[src/rtl/auv_mtimer.sv]
// auv_mtimer: machine timer peripheral.
// Holds the 64-bit mtime counter, a DIV+1 prescaler and the mtimecmp compare
// register, and raises the registered level interrupt int_timer whenever
// mtime >= mtimecmp. Software access is over a 32-bit sel/adr/rd/wr/ack bus.
//
// Optional feature: define AUV_MTIMER_SNAPSHOT_EN to latch mtime[63:32] into a
// shadow on every read of address 0 and return that shadow on reads of
// address 1, giving a coherent 64-bit read across a low-word carry.
//
// Bus handshake: a request is present in any cycle where bus_sel is high and
// bus_rd or bus_wr is high; bus_rd wins over bus_wr. A request to a mapped
// word address (0-4) is serviced in that same cycle and answered by bus_ack
// high for exactly one cycle on the following cycle, with bus_dat_rd valid
// alongside it (zero for writes). Requests held high are serviced every
// cycle. Unmapped addresses (5-7) get no ack and change nothing.
module auv_mtimer #(
   parameter int          PRESCALE_WIDTH = 8,
   parameter logic [63:0] MTIMECMP_RST   = 64'hFFFF_FFFF_FFFF_FFFF
) (
   input  logic        clk,
   input  logic        rst_n,
   input  logic        halt,
   input  logic        bus_sel,
   input  logic [2:0]  bus_adr,
   input  logic [31:0] bus_dat_wr,
   output logic [31:0] bus_dat_rd,
   input  logic        bus_rd,
   input  logic        bus_wr,
   output logic        bus_ack,
   output logic        int_timer
);

   localparam logic [2:0] ADR_MTIME_LO = 3'd0;
   localparam logic [2:0] ADR_MTIME_HI = 3'd1;
   localparam logic [2:0] ADR_CMP_LO   = 3'd2;
   localparam logic [2:0] ADR_CMP_HI   = 3'd3;
   localparam logic [2:0] ADR_CTRL     = 3'd4;

   localparam logic [PRESCALE_WIDTH-1:0] PRESC_ONE = {{(PRESCALE_WIDTH-1){1'b0}}, 1'b1};

   // State registers
   logic [63:0]               mtime_q, mtime_d;
   logic [63:0]               mtimecmp_q, mtimecmp_d;
   logic [PRESCALE_WIDTH-1:0] presc_q, presc_d;
   logic [PRESCALE_WIDTH-1:0] div_q, div_d;
   logic                      en_q, en_d;
   logic                      int_timer_q, int_timer_d;
   logic                      bus_ack_q, bus_ack_d;
   logic [31:0]               bus_dat_rd_q, bus_dat_rd_d;
`ifdef AUV_MTIMER_SNAPSHOT_EN
   logic [31:0]               shadow_q, shadow_d;
`endif

   // Decoded access and helper signals
   logic        req;
   logic        mapped;
   logic        rd_en;
   logic        wr_en;
   logic        tick;
   logic [31:0] ctrl_word;
   logic [31:0] mtime_hi_rd;

   // Decode the bus request; read takes priority over write
   always_comb begin
      req    = bus_sel & (bus_rd | bus_wr);
      mapped = (bus_adr <= ADR_CTRL);
      rd_en  = req & bus_rd & mapped;
      wr_en  = req & ~bus_rd & bus_wr & mapped;
   end

   // Read-back views: ctrl with unused bits zero, and the high mtime word
   always_comb begin
      ctrl_word                       = '0;
      ctrl_word[0]                    = en_q;
      ctrl_word[8 +: PRESCALE_WIDTH]  = div_q;
`ifdef AUV_MTIMER_SNAPSHOT_EN
      mtime_hi_rd = shadow_q;
`else
      mtime_hi_rd = mtime_q[63:32];
`endif
   end

   // Prescaler and mtime counting; bus writes override the increment
   always_comb begin
      tick    = en_q & ~halt & (presc_q == div_q);
      presc_d = presc_q;
      if (en_q && !halt) begin
         presc_d = tick ? '0 : presc_q + PRESC_ONE;
      end
      if (wr_en && bus_adr == ADR_CTRL) begin
         presc_d = '0;
      end

      mtime_d = tick ? mtime_q + 64'd1 : mtime_q;
      if (wr_en && bus_adr == ADR_MTIME_LO) begin
         mtime_d = {mtime_q[63:32], bus_dat_wr};
      end else if (wr_en && bus_adr == ADR_MTIME_HI) begin
         mtime_d = {bus_dat_wr, mtime_q[31:0]};
      end
   end

   // Compare and control register writes
   always_comb begin
      mtimecmp_d = mtimecmp_q;
      en_d       = en_q;
      div_d      = div_q;
      if (wr_en) begin
         case (bus_adr)
            ADR_CMP_LO: mtimecmp_d[31:0]  = bus_dat_wr;
            ADR_CMP_HI: mtimecmp_d[63:32] = bus_dat_wr;
            ADR_CTRL: begin
               en_d  = bus_dat_wr[0];
               div_d = bus_dat_wr[8 +: PRESCALE_WIDTH];
            end
            default: ;
         endcase
      end
   end

   // Read data, acknowledge and interrupt, all registered from request-cycle values
   always_comb begin
      bus_ack_d    = rd_en | wr_en;
      bus_dat_rd_d = '0;
      if (rd_en) begin
         case (bus_adr)
            ADR_MTIME_LO: bus_dat_rd_d = mtime_q[31:0];
            ADR_MTIME_HI: bus_dat_rd_d = mtime_hi_rd;
            ADR_CMP_LO:   bus_dat_rd_d = mtimecmp_q[31:0];
            ADR_CMP_HI:   bus_dat_rd_d = mtimecmp_q[63:32];
            ADR_CTRL:     bus_dat_rd_d = ctrl_word;
            default:      bus_dat_rd_d = '0;
         endcase
      end
      int_timer_d = (mtime_q >= mtimecmp_q);
   end

`ifdef AUV_MTIMER_SNAPSHOT_EN
   // Shadow captures the high word on a low-word read, or takes a high-word write
   always_comb begin
      shadow_d = shadow_q;
      if (rd_en && bus_adr == ADR_MTIME_LO) begin
         shadow_d = mtime_q[63:32];
      end else if (wr_en && bus_adr == ADR_MTIME_HI) begin
         shadow_d = bus_dat_wr;
      end
   end

   // Shadow register
   always_ff @(posedge clk or negedge rst_n) begin
      if (!rst_n) begin
         shadow_q <= '0;
      end else begin
         shadow_q <= shadow_d;
      end
   end
`endif

   // Main state registers
   always_ff @(posedge clk or negedge rst_n) begin
      if (!rst_n) begin
         mtime_q      <= '0;
         mtimecmp_q   <= MTIMECMP_RST;
         presc_q      <= '0;
         div_q        <= '0;
         en_q         <= 1'b0;
         int_timer_q  <= 1'b0;
         bus_ack_q    <= 1'b0;
         bus_dat_rd_q <= '0;
      end else begin
         mtime_q      <= mtime_d;
         mtimecmp_q   <= mtimecmp_d;
         presc_q      <= presc_d;
         div_q        <= div_d;
         en_q         <= en_d;
         int_timer_q  <= int_timer_d;
         bus_ack_q    <= bus_ack_d;
         bus_dat_rd_q <= bus_dat_rd_d;
      end
   end

   assign bus_ack    = bus_ack_q;
   assign bus_dat_rd = bus_dat_rd_q;
   assign int_timer  = int_timer_q;

endmodule
[config.mk]
export PLATFORM = asap7
export DESIGN_NAME = auv_mtimer
export DESIGN_NICKNAME = d
export VERILOG_FILES = /design/src/rtl/auv_mtimer.sv
export SDC_FILE = /design/constraint.sdc
export NUM_CORES = 1
export LEC_CHECK = 0
export BUFFER_PORTS_ARGS = -buffer_cell BUFx2_ASAP7_75t_R
export CAP_MARGIN = 10
export CORE_UTILIZATION = 50
export CORNER = WC
export CTS_CLUSTER_DIAMETER = 50
export DETAILED_ROUTE_END_ITERATION = 6
export HOLD_SLACK_MARGIN = 12.0
export PLACE_DENSITY = 0.77
export SYNTH_ARGS = -nofsm -noshare
export SYNTH_HDL_FRONTEND = slang
export SYNTH_SLANG_ARGS = --single-unit
[constraint.sdc]
# times in ps, capacitances in fF
create_clock -name clk -period 1230 [get_ports clk]
set_input_delay 0 -clock clk [delete_from_list [all_inputs] [get_ports clk]]
set_output_delay 0 -clock clk [all_outputs]
set_load 0.5 [all_outputs]
After elaboration in Yosys (flattened, before gate mapping). Cells that the tools add are included.

Eq/ne operators: 6. Mux-type cells: 8. Reductions and logical operators: 14. $add $sub $neg: 2. Order comparisons: 2. Bitwise operators: 13.

Operator list (number): $pmux 32 s5 (1); $mux 64 (2); $add 64x1->64 const B (1); $ge 64x64->1 (1); $mux 32 (2); $mux 8 (3); $reduce_and 2->1 (5); $add 8x1->8 const B (1); $and 1x1->1 (8); $eq 8x8->1 (1); $eq 3x2->1 const B (2); $reduce_bool 2->1 (3); $logic_and 1x1->1 (4); $eq 3x1->1 const B (1); $eq 3x3->1 const B (1); $le 3x3->1 const B (1); $logic_not 3->1 (1); $not 1->1 (3); $ne 2x2->1 const B (1); $or 1x1->1 (2); $logic_not 1->1 (1).

Output and inout bits: 34. Register bits: 179. Bits of input ports: 41.

Logic depth before layout (Yosys ltp). Gate-level depths: netlist of the first run.

Depth after elaboration: 8. Depth in mapped cells: 10. Mapped depth without buffers: 8.

Worst setup path after synthesis of the first run. No wires, ideal clock.

Path type: reg2reg. Start point: register mtime_q[1]. End point: register mtime_q[23]. Required time: 1195.8 ps. Setup time: 34.2 ps. Buffers on the path: 1. Stages on the path, launching flop included: 10. Arrival time: 580.0 ps. Setup slack: 615.8 ps. Cells stage by stage: DFFASRHQNx1 -> OR3x1 -> OR4x1 -> OR4x1 -> BUFx3 -> OR4x1 -> OR4x1 -> NAND2x1 -> AO32x1 -> OA21x2.

Word-level cells in the longest chain between the ends: 4.

RTL lines: from (decl) (line 42) `logic [63:0] mtime_q, mtime_d;`; from (signal assigned) (line 170) `mtime_q <= mtime_d;`; $add 64x1->64 (line 94) `mtime_d = tick ? mtime_q + 64'd1 : mtime_q;`; $mux 64 (line 94); $mux 64 (line 97) `end else if (wr_en && bus_adr == ADR_MTIME_HI) begin`; $mux 32 (line 95) `if (wr_en && bus_adr == ADR_MTIME_LO) begin`.

No other way between the ends. The select of a mux whose other input is x is not followed. A chain may end at the register's enable or synchronous reset.

Worst setup path in the final report of the first run.
Start point: register en_q. End point: register mtime_q[22].

Word-level cells in the longest chain between the ends: 4.

RTL lines: from (decl) (line 46) `logic en_q, en_d;`; from (signal assigned) (line 174) `en_q <= en_d;`; $and 1x1->1 (2 in a row) (line 85) `tick = en_q & ~halt & (presc_q == div_q);`; $reduce_bool 2->1 (no line); $reduce_and 2->1 (no line).

No other way between the ends.

==> results of run 1 <==
[logic make-up after synthesis]
logic type | Yosys count
other cells | 1
compound gates | 457
buf+inv | 229
flops | 179
xor+xnor | 42
simple gates | 317
fa+ha+maj | 9
[report_power, final]
group          switching [mW]  total, mW  internal (mW)  leakage, nW
clock                  0.0544      0.115         0.0604          106
combinational          0.0512      0.130         0.0768         1500
sequential             0.0352      0.170          0.135          413
total                   0.141      0.415          0.272         2020
[worst paths after layout]
path / end / slack (ps)
worst max-delay path: mtime_q[22] / 502
worst min-delay path: mtime_q[63] / 15
max in group asynchronous: mtimecmp_q[13] / 1053
min in group clk: mtimecmp_q[28] / 17
worst max register to register: mtime_q[22] / 502
worst min register to register: mtime_q[12] / 101
[synth_stat cells, types with 14 or more instances]
| cell type | n |
|---|---|
| OAI22x1 | 44 |
| OR4x1 | 31 |
| AND3x1 | 15 |
| AOI21x1 | 14 |
| XNOR2x2 | 32 |
| NOR2x1 | 83 |
| OAI21x1 | 28 |
| NAND2x1 | 40 |
| AO32x1 | 26 |
| AOI22x1 | 29 |
| BUFx2 | 87 |
| DFFASRHQNx1 | 179 |
| OR2x2 | 29 |
| OA211x2 | 14 |
| AO21x1 | 153 |
| INVx1 | 136 |
| OA21x2 | 78 |
| AND2x2 | 41 |
| OR3x1 | 53 |
| AO22x1 | 27 |
[state kept, by name, summed over array words and instances, names as in the netlist]
register / count
mtime_q: 64
en_q: 1
bus_ack: 1
presc_q: 8
div_q: 8
mtimecmp_q: 64
int_timer: 1
bus_dat_rd: 32
[layout make-up]
cell class / count / area, um2
inverters: 136 / 5.95
well taps: 134 / 3.91
multi-input cells: 825 / 88.7
repair buffers: 291 / 21.5
tie cells: 179 / 7.83
clock inverters: 10 / 1.27
fillers: 1763 / 131
clock buffers: 22 / 4.26
flip-flops and latches: 179 / 67.9
[placed cells by master (no fill, tap or decap), types with 28 or more instances in the layout]
master,count
OR3x1,53
OR4x1,31
OAI21x1,28
DFFASRHQNx1,179
TIEHIx1,179
NAND2x1,40
NOR2x1,83
OAI22x1,44
AO21x1,152
OA21x2,78
AND2x2,41
AOI22x1,29
OR2x2,29
INVx1,136
XNOR2x2,32
BUFx2,288
[tightest hold or removal path, cell delays in order]
cell,delay [ps]
BUFx2,19
BUFx2,23
BUFx2,24
BUFx8,29
BUFx2,33
BUFx6f,63
[per-layer routing]
layer | up-vias | share of wire | wire length, um | track usage
M1 | 5008 | - | - | -
M2 | 7836 | 0.32 | 1420 | 0.296
M3 | 1205 | 0.51 | 2230 | 0.264
M4 | 108 | 0.14 | 614 | 0.0329
M5 | 0 | 0.026 | 116 | 0.0308
M6 | 0 | 0 | 0 | 0
M7 | - | 0 | 0 | 0
[repair_timing]
action                                 in CTS  in global routing
hold buffers                              196                  5
setup buffers                               0                  0
endpoints found under the hold margin     307                  5
==> reports/qor.yml, run 1 <==
synth_comb_area_leader: "compound AO/OA/AOI/OAI gates"
slew_violations: 0
clkTransAtPathRegs_ps: 27
grt_use_total: 0.128
synth_top_area_share: 0.400
worst_pin_slew_ps: 268
critPathMaxFanout: 16
path_buf_inv: 1
rows: 67
status: "completed"
routabilityCongestion: 0.599
ctsLongestPathBuffers: 2
core_um2: 332
leakage_nw: 2020
worst-setup-path-type: "flop to flop"
clkSinkCount: 179
pre_cts_slack_ps: 516
layout_setup_ws_ps: 502
grt_pass1_vias: 12400
via_per_inst: 7.97
finClkSkew_ps: 9.76
synth-seq-area-share: 0.400
grt_pass1_wl_mm: 6.66
initial_core_util: 0.510
dp_hpwl_mm: 2.96
setup_tns_ps: 0
reg2reg_from: "en_q"
yosys.area_share.simple: 0.170
die_w_um: 20.4
instances_no_fill: 1776
drive_gt1_frac: 0.345
synthToLayoutAreaGrowth_pct: 18.7
fmax_mhz: 1370
final_hold_viol_count: 0
synth_compound_area_frac: 0.307
vias: 14200
cpPeakStageDelay_ps: 132
pin_count: 75
ir_worst_vdd_mv: 0.960
grt_max_degree: 70
htree_levels: 4
cpLargestDelayFamily: "compound AO/OA/AOI/OAI gates"
synth_xor_area_frac: 0.0397
critPathCaptureType: "flop"
root_buffer: "BUFx4"
hold_ws_ps: 15.3
postRouteAntennaNets: 0
die_h_um: 20.4
synth_flop_cell: "DFFASRHQNx1"
power_density_nw_per_um2: 2060
antenna_cells: 0
r2r_cells: 9
fin_area_um2: 201
synth_fa_ha_area_frac: 0.00697
post-route-util: 0.606
drc_errors: 0
power_mw: 0.415
grt_setup_unrepaired: "false"
wl_mm: 4.38
startpoint_type: "flop"
slowest_stage: "OR4x1"
dieArea_um2: 417
crit_cells: 9
slew_headroom: 0.162
portBuffers: 74
yosys.area.top_type: "DFFASRHQNx1"
synth.avg_cell_area_um2: 0.137
synth_warnings: 1
synth_area_um2: 170
period_share: 0.592
post_dp_cell_area_um2: 181
cts_tree: "built"
synth-async-reset-ratio: 1.00
setup_viol: 0
cp-startpoint: "en_q"
overflow: 0
dp.cells: 1543
drv_cap: 0
required_ps: 1352
synthTopCellsByArea: "DFFASRHQNx1 40%, AO21x1 7.9%, OA21x2 4.7%, NOR2x1 4.3%, OAI22x1 3.8%"
postSynthCellCount: 1234
wire_per_inst_um: 2.47
yosys_register_bits: 179
drt_iter0_drc: 390
drt-pass1-iter-count: 4
period_needed_ps: 728
clock_latency_ps: 132
num-nets-final: 1670
crit_arrival_ps: 850
cts_made_buffers: 17
hold_class: "input pin to asynchronous set/reset pin"
synth.distinct_cells: 36
worstPathCellList: "OR2x2, AO221x1, OR4x1, OR4x1, AO21x1, BUFx2, AO21x1, AO32x1, OA21x2"
Note: power is estimated with default switching activity, not from simulation.
==> run 2, diff against run 1 <==
--- a/config.mk
+++ b/config.mk
@@ -5,6 +5,7 @@
 export SDC_FILE = /design/constraint.sdc
 export NUM_CORES = 1
 export LEC_CHECK = 0
+export ABC_AREA = 1
 export BUFFER_PORTS_ARGS = -buffer_cell BUFx2_ASAP7_75t_R
 export CAP_MARGIN = 10
 export CORE_UTILIZATION = 50
@@ -12,7 +13,7 @@
 export CTS_CLUSTER_DIAMETER = 50
 export DETAILED_ROUTE_END_ITERATION = 6
 export HOLD_SLACK_MARGIN = 12.0
-export PLACE_DENSITY = 0.77
+export PLACE_DENSITY = 0.79
 export SYNTH_ARGS = -nofsm -noshare
 export SYNTH_HDL_FRONTEND = slang
 export SYNTH_SLANG_ARGS = --single-unit
==> constraint.sdc (replaced) <==
# times in ps, capacitances in fF
create_clock -name clk -period 640 [get_ports clk]
set_input_delay 0 -clock clk [delete_from_list [all_inputs] [get_ports clk]]
set_output_delay 0 -clock clk [all_outputs]
set_load 0.5 [all_outputs]
==> run 2 against run 1 <==
Effect of this change:
- power grew 120%
- sequential share of layout area fell by 3.4 points
- first-iteration DRC count is 19% lower
- synthesized cell count grew 22%
- critical endpoint is now mtime_q[23]
- critical path type unchanged
- design area rose by 11%
- combinational power grew to 2.9 times the previous value
- largest cell class unchanged
- cell count grew 17%
==> reports/qor.yml, run 2 <==
status: "completed"  # unchanged
pre_cts_slack_ps: 92.5  # was 516 ps
post-cts-setup-buffer-count: 0  # unchanged
power_density_nw_per_um2: 4160  # was 2060 nW/um2
cts_tree: "built"  # unchanged
timing.reg2reg.setup_slack_ps: 61  # was 502 ps
clkTransAtPathRegs_ps: 26  # was 27 ps
cp-startpoint: "presc_q[0]"  # was en_q
crit_end: "mtime_q[23]"  # was mtime_q[22]
post_dp_cell_area_um2: 203  # was 181 um2
worst-setup-path-type: "flop to flop"  # unchanged
critPathCaptureType: "flop"  # unchanged
fmax_mhz: 1730  # was 1370 MHz
synth_area_um2: 190  # was 170 um2
initial_core_util: 0.511  # was 0.510
synthToLayoutAreaGrowth_pct: 17.4  # was 18.7%
synth.avg_cell_area_um2: 0.127  # was 0.137 um2
portBuffers: 74  # unchanged
clkSinkCount: 179  # unchanged
grt_pass1_vias: 13900  # was 12,400
sequentialPowerShare: 0.347  # was 0.411
rows: 71  # was 67
drive_gt1_frac: 0.269  # was 0.345
slew_violations: 0  # unchanged
combPwrFrac: 0.410  # was 0.312
synthTopCellsByArea: "DFFASRHQNx1 36%, NOR2x1 7.9%, AO21x1 6.7%, NAND2x1 6.6%, INVx1 5.5%"  # was DFFASRHQNx1 40%, AO21x1 7.9%, OA21x2 4.7%, NOR2x1 4.3%, OAI22x1 3.8%
yosys_register_bits: 179  # unchanged
hold_depth: 6
grt_use_total: 0.123  # was 0.128
power.switching_mw: 0.357  # was 0.141 mW
cts_made_buffers: 17  # unchanged
synth_most_common_cell: "INVx1"  # was DFFASRHQNx1
required_ps: 739  # was 1352 ps
routabilityCongestion: 0.611  # was 0.599
slowest_stage: "DFFASRHQNx1"  # was OR4x1
internal_power_mw: 0.570  # was 0.272 mW
layout_common_cells: "285 x BUFx2, 241 x INVx1, 179 x DFFASRHQNx1, 179 x TIEHIx1, 173 x NOR2x1"  # was 288 x BUFx2, 179 x DFFASRHQNx1, 179 x TIEHIx1
crit_arrival_ps: 678  # was 850 ps
finClkSkew_ps: 8.56  # was 9.76 ps
reg2reg_from: "presc_q[0]"  # was en_q
worst_pin_slew_ps: 247  # was 268 ps
mostFrequentLayoutCell: "BUFx2"  # unchanged
cts_hold_buf: 200  # was 196
r2r_cells: 9  # unchanged
drt-pass1-iter-count: 4  # unchanged
startpoint_type: "flop"  # unchanged
post-route-util: 0.600  # was 0.606
hold_class: "input pin to flop"  # was input pin to asynchronous set/reset pin
path_common_cell: "NOR2x1"
pin_count: 75  # unchanged
worstPathCellList: "XOR2x2, NOR3x1, AND3x1, NOR2x1, NOR2x2, BUFx3, NOR2x1, AOI21x1, BUFx2"  # was OR2x2, AO221x1, OR4x1, OR4x1, AO21x1, BUFx2, AO21x1, AO32x1, OA21x2
fill_cells: 1896  # was 1,763
p_sw_frac: 0.384  # was 0.340
synth_top_area_share: 0.356  # was 0.400
setup_tns_ps: 0  # unchanged
synth_warnings: 1  # unchanged
regToRegEndpoint: "mtime_q[23]"  # was mtime_q[22]
vias: 15200  # was 14,200
synth_flop_cell: "DFFASRHQNx1"  # unchanged
core_um2: 373  # was 332 um2
layout_setup_ws_ps: 61.3  # was 502 ps
num-nets-final: 1956  # was 1,670
critPathMaxFanout: 28  # was 16
grt_setup_unrepaired: "false"  # unchanged
fin_area_um2: 224  # was 201 um2
htree_levels: 4  # unchanged
grt_pass1_wl_mm: 7.19  # was 6.66 mm
crit_cells: 9  # unchanged
wl_mm: 4.66  # was 4.38 mm
ir_worst_vdd_mv: 2.13  # was 0.960 mV
period_share: 0.904  # was 0.592
via_per_inst: 7.33  # was 7.97
postRouteAntennaNets: 0  # unchanged
instances_no_fill: 2070  # was 1,776
leakage_nw: 2300  # was 2020 nW
drc_errors: 0  # unchanged
die_h_um: 21.5  # was 20.4 um
hold_ws_ps: 15.4  # was 15.3 ps
clock_latency_ps: 132  # about the same
setup_viol: 0  # unchanged
synth.top_cells.by_count: "241 x INVx1, 179 x DFFASRHQNx1, 173 x NOR2x1"  # was 179 x DFFASRHQNx1, 153 x AO21x1, 136 x INVx1
root_buffer: "BUFx4"  # unchanged
drv_cap: 0  # unchanged
power_mw: 0.929  # was 0.415 mW
dp.cells: 1837  # was 1,543
dieArea_um2: 463  # was 417 um2
overflow: 0  # unchanged
yosys.area.top_type: "DFFASRHQNx1"  # unchanged
period_needed_ps: 579  # was 728 ps
p_clk_frac: 0.244  # was 0.277
die_w_um: 21.5  # was 20.4 um
drt_iter0_drc: 316  # was 390
final_hold_viol_count: 0  # unchanged
antenna_cells: 0  # unchanged
synth-seq-area-share: 0.356  # was 0.400
wire_per_inst_um: 2.25  # was 2.47 um
synth.distinct_cells: 42  # was 36
path_buf_inv: 2  # was 1
cpPeakStageDelay_ps: 125  # was 132 ps
dp_hpwl_mm: 3.37  # was 2.96 mm
postSynthCellCount: 1502  # was 1,234
synth-async-reset-ratio: 1.00  # unchanged
ctsLongestPathBuffers: 2  # unchanged
grt_max_degree: 65  # was 70
slew_headroom: 0.229  # was 0.162
cpLargestDelayFamily: "simple AND/OR/NAND/NOR gates"  # was compound AO/OA/AOI/OAI gates
## run 2: cell count changes in the layout (fill, tap and decap cells not counted), sizes merged, moves of 25 or more
cell   before  now
AND3       15   70
OR2        29    1
OAI21      28   76
OR3        53    7
AO22       28   63
OR4        31    2
OA21       78   53
NOR2       83  183
AOI21      14   54
OAI22      44   12
NAND2      40  151
INV       145  252
## run 2: layer usage
layer	vias to the layer above	GRT usage	wire length (um)
M1	5557	-	-
M2	8248	0.281	1530
M3	1229	0.261	2360
M4	121	0.0337	661
M5	8	0.0233	101
M6	2	0	4
M7	-	0	0
## run 2: worst min-delay path by stage
stage                   startpoint        endpoint
floorplan                    rst_n   mtimecmp_q[0]
global placement             rst_n      mtime_q[6]
detailed placement           rst_n  bus_dat_rd[10]
CTS                 bus_dat_wr[25]  mtimecmp_q[57]
global route        bus_dat_wr[25]  mtimecmp_q[57]
finish              bus_dat_wr[25]  mtimecmp_q[57]
## run 2: cells by family after synthesis
logic type      count (synthesis)  synth area share
simple gates                  478             0.237
compound gates                442             0.255
buf+inv                       325            0.0908
flops                         179             0.356
xor+xnor                       50            0.0421
fa+ha+maj                      27            0.0186
other cells                     1          0.000230
## run 2: cell type report
type	count	area, um2	area share
inverters	246	10.8	0.0485
multi-input cells	997	105	0.471
clock inverters	7	0.904	0.00404
well taps	142	4.14	0.0185
clock buffers	25	4.78	0.0214
tie cells	179	7.83	0.0350
repair buffers	295	21.9	0.0981
flip-flops and latches	179	67.9	0.304
## run 2: power groups by stage
stage          clock (mW)  sequential (mW)  combinational [mW]
2_1_floorplan           0            0.304               0.319
3_3_place_gp            0            0.324               0.339
3_5_place_dp            0            0.325               0.343
4_1_cts             0.227            0.321               0.376
5_1_grt             0.236            0.325               0.397
6_report            0.227            0.322               0.381
## run 2: worst min-delay path, cell delays in order
cell	delay [ps]
BUFx2	19
BUFx2	23
BUFx2	23
INVx1	29
NOR2x1	22
AO21x1	23
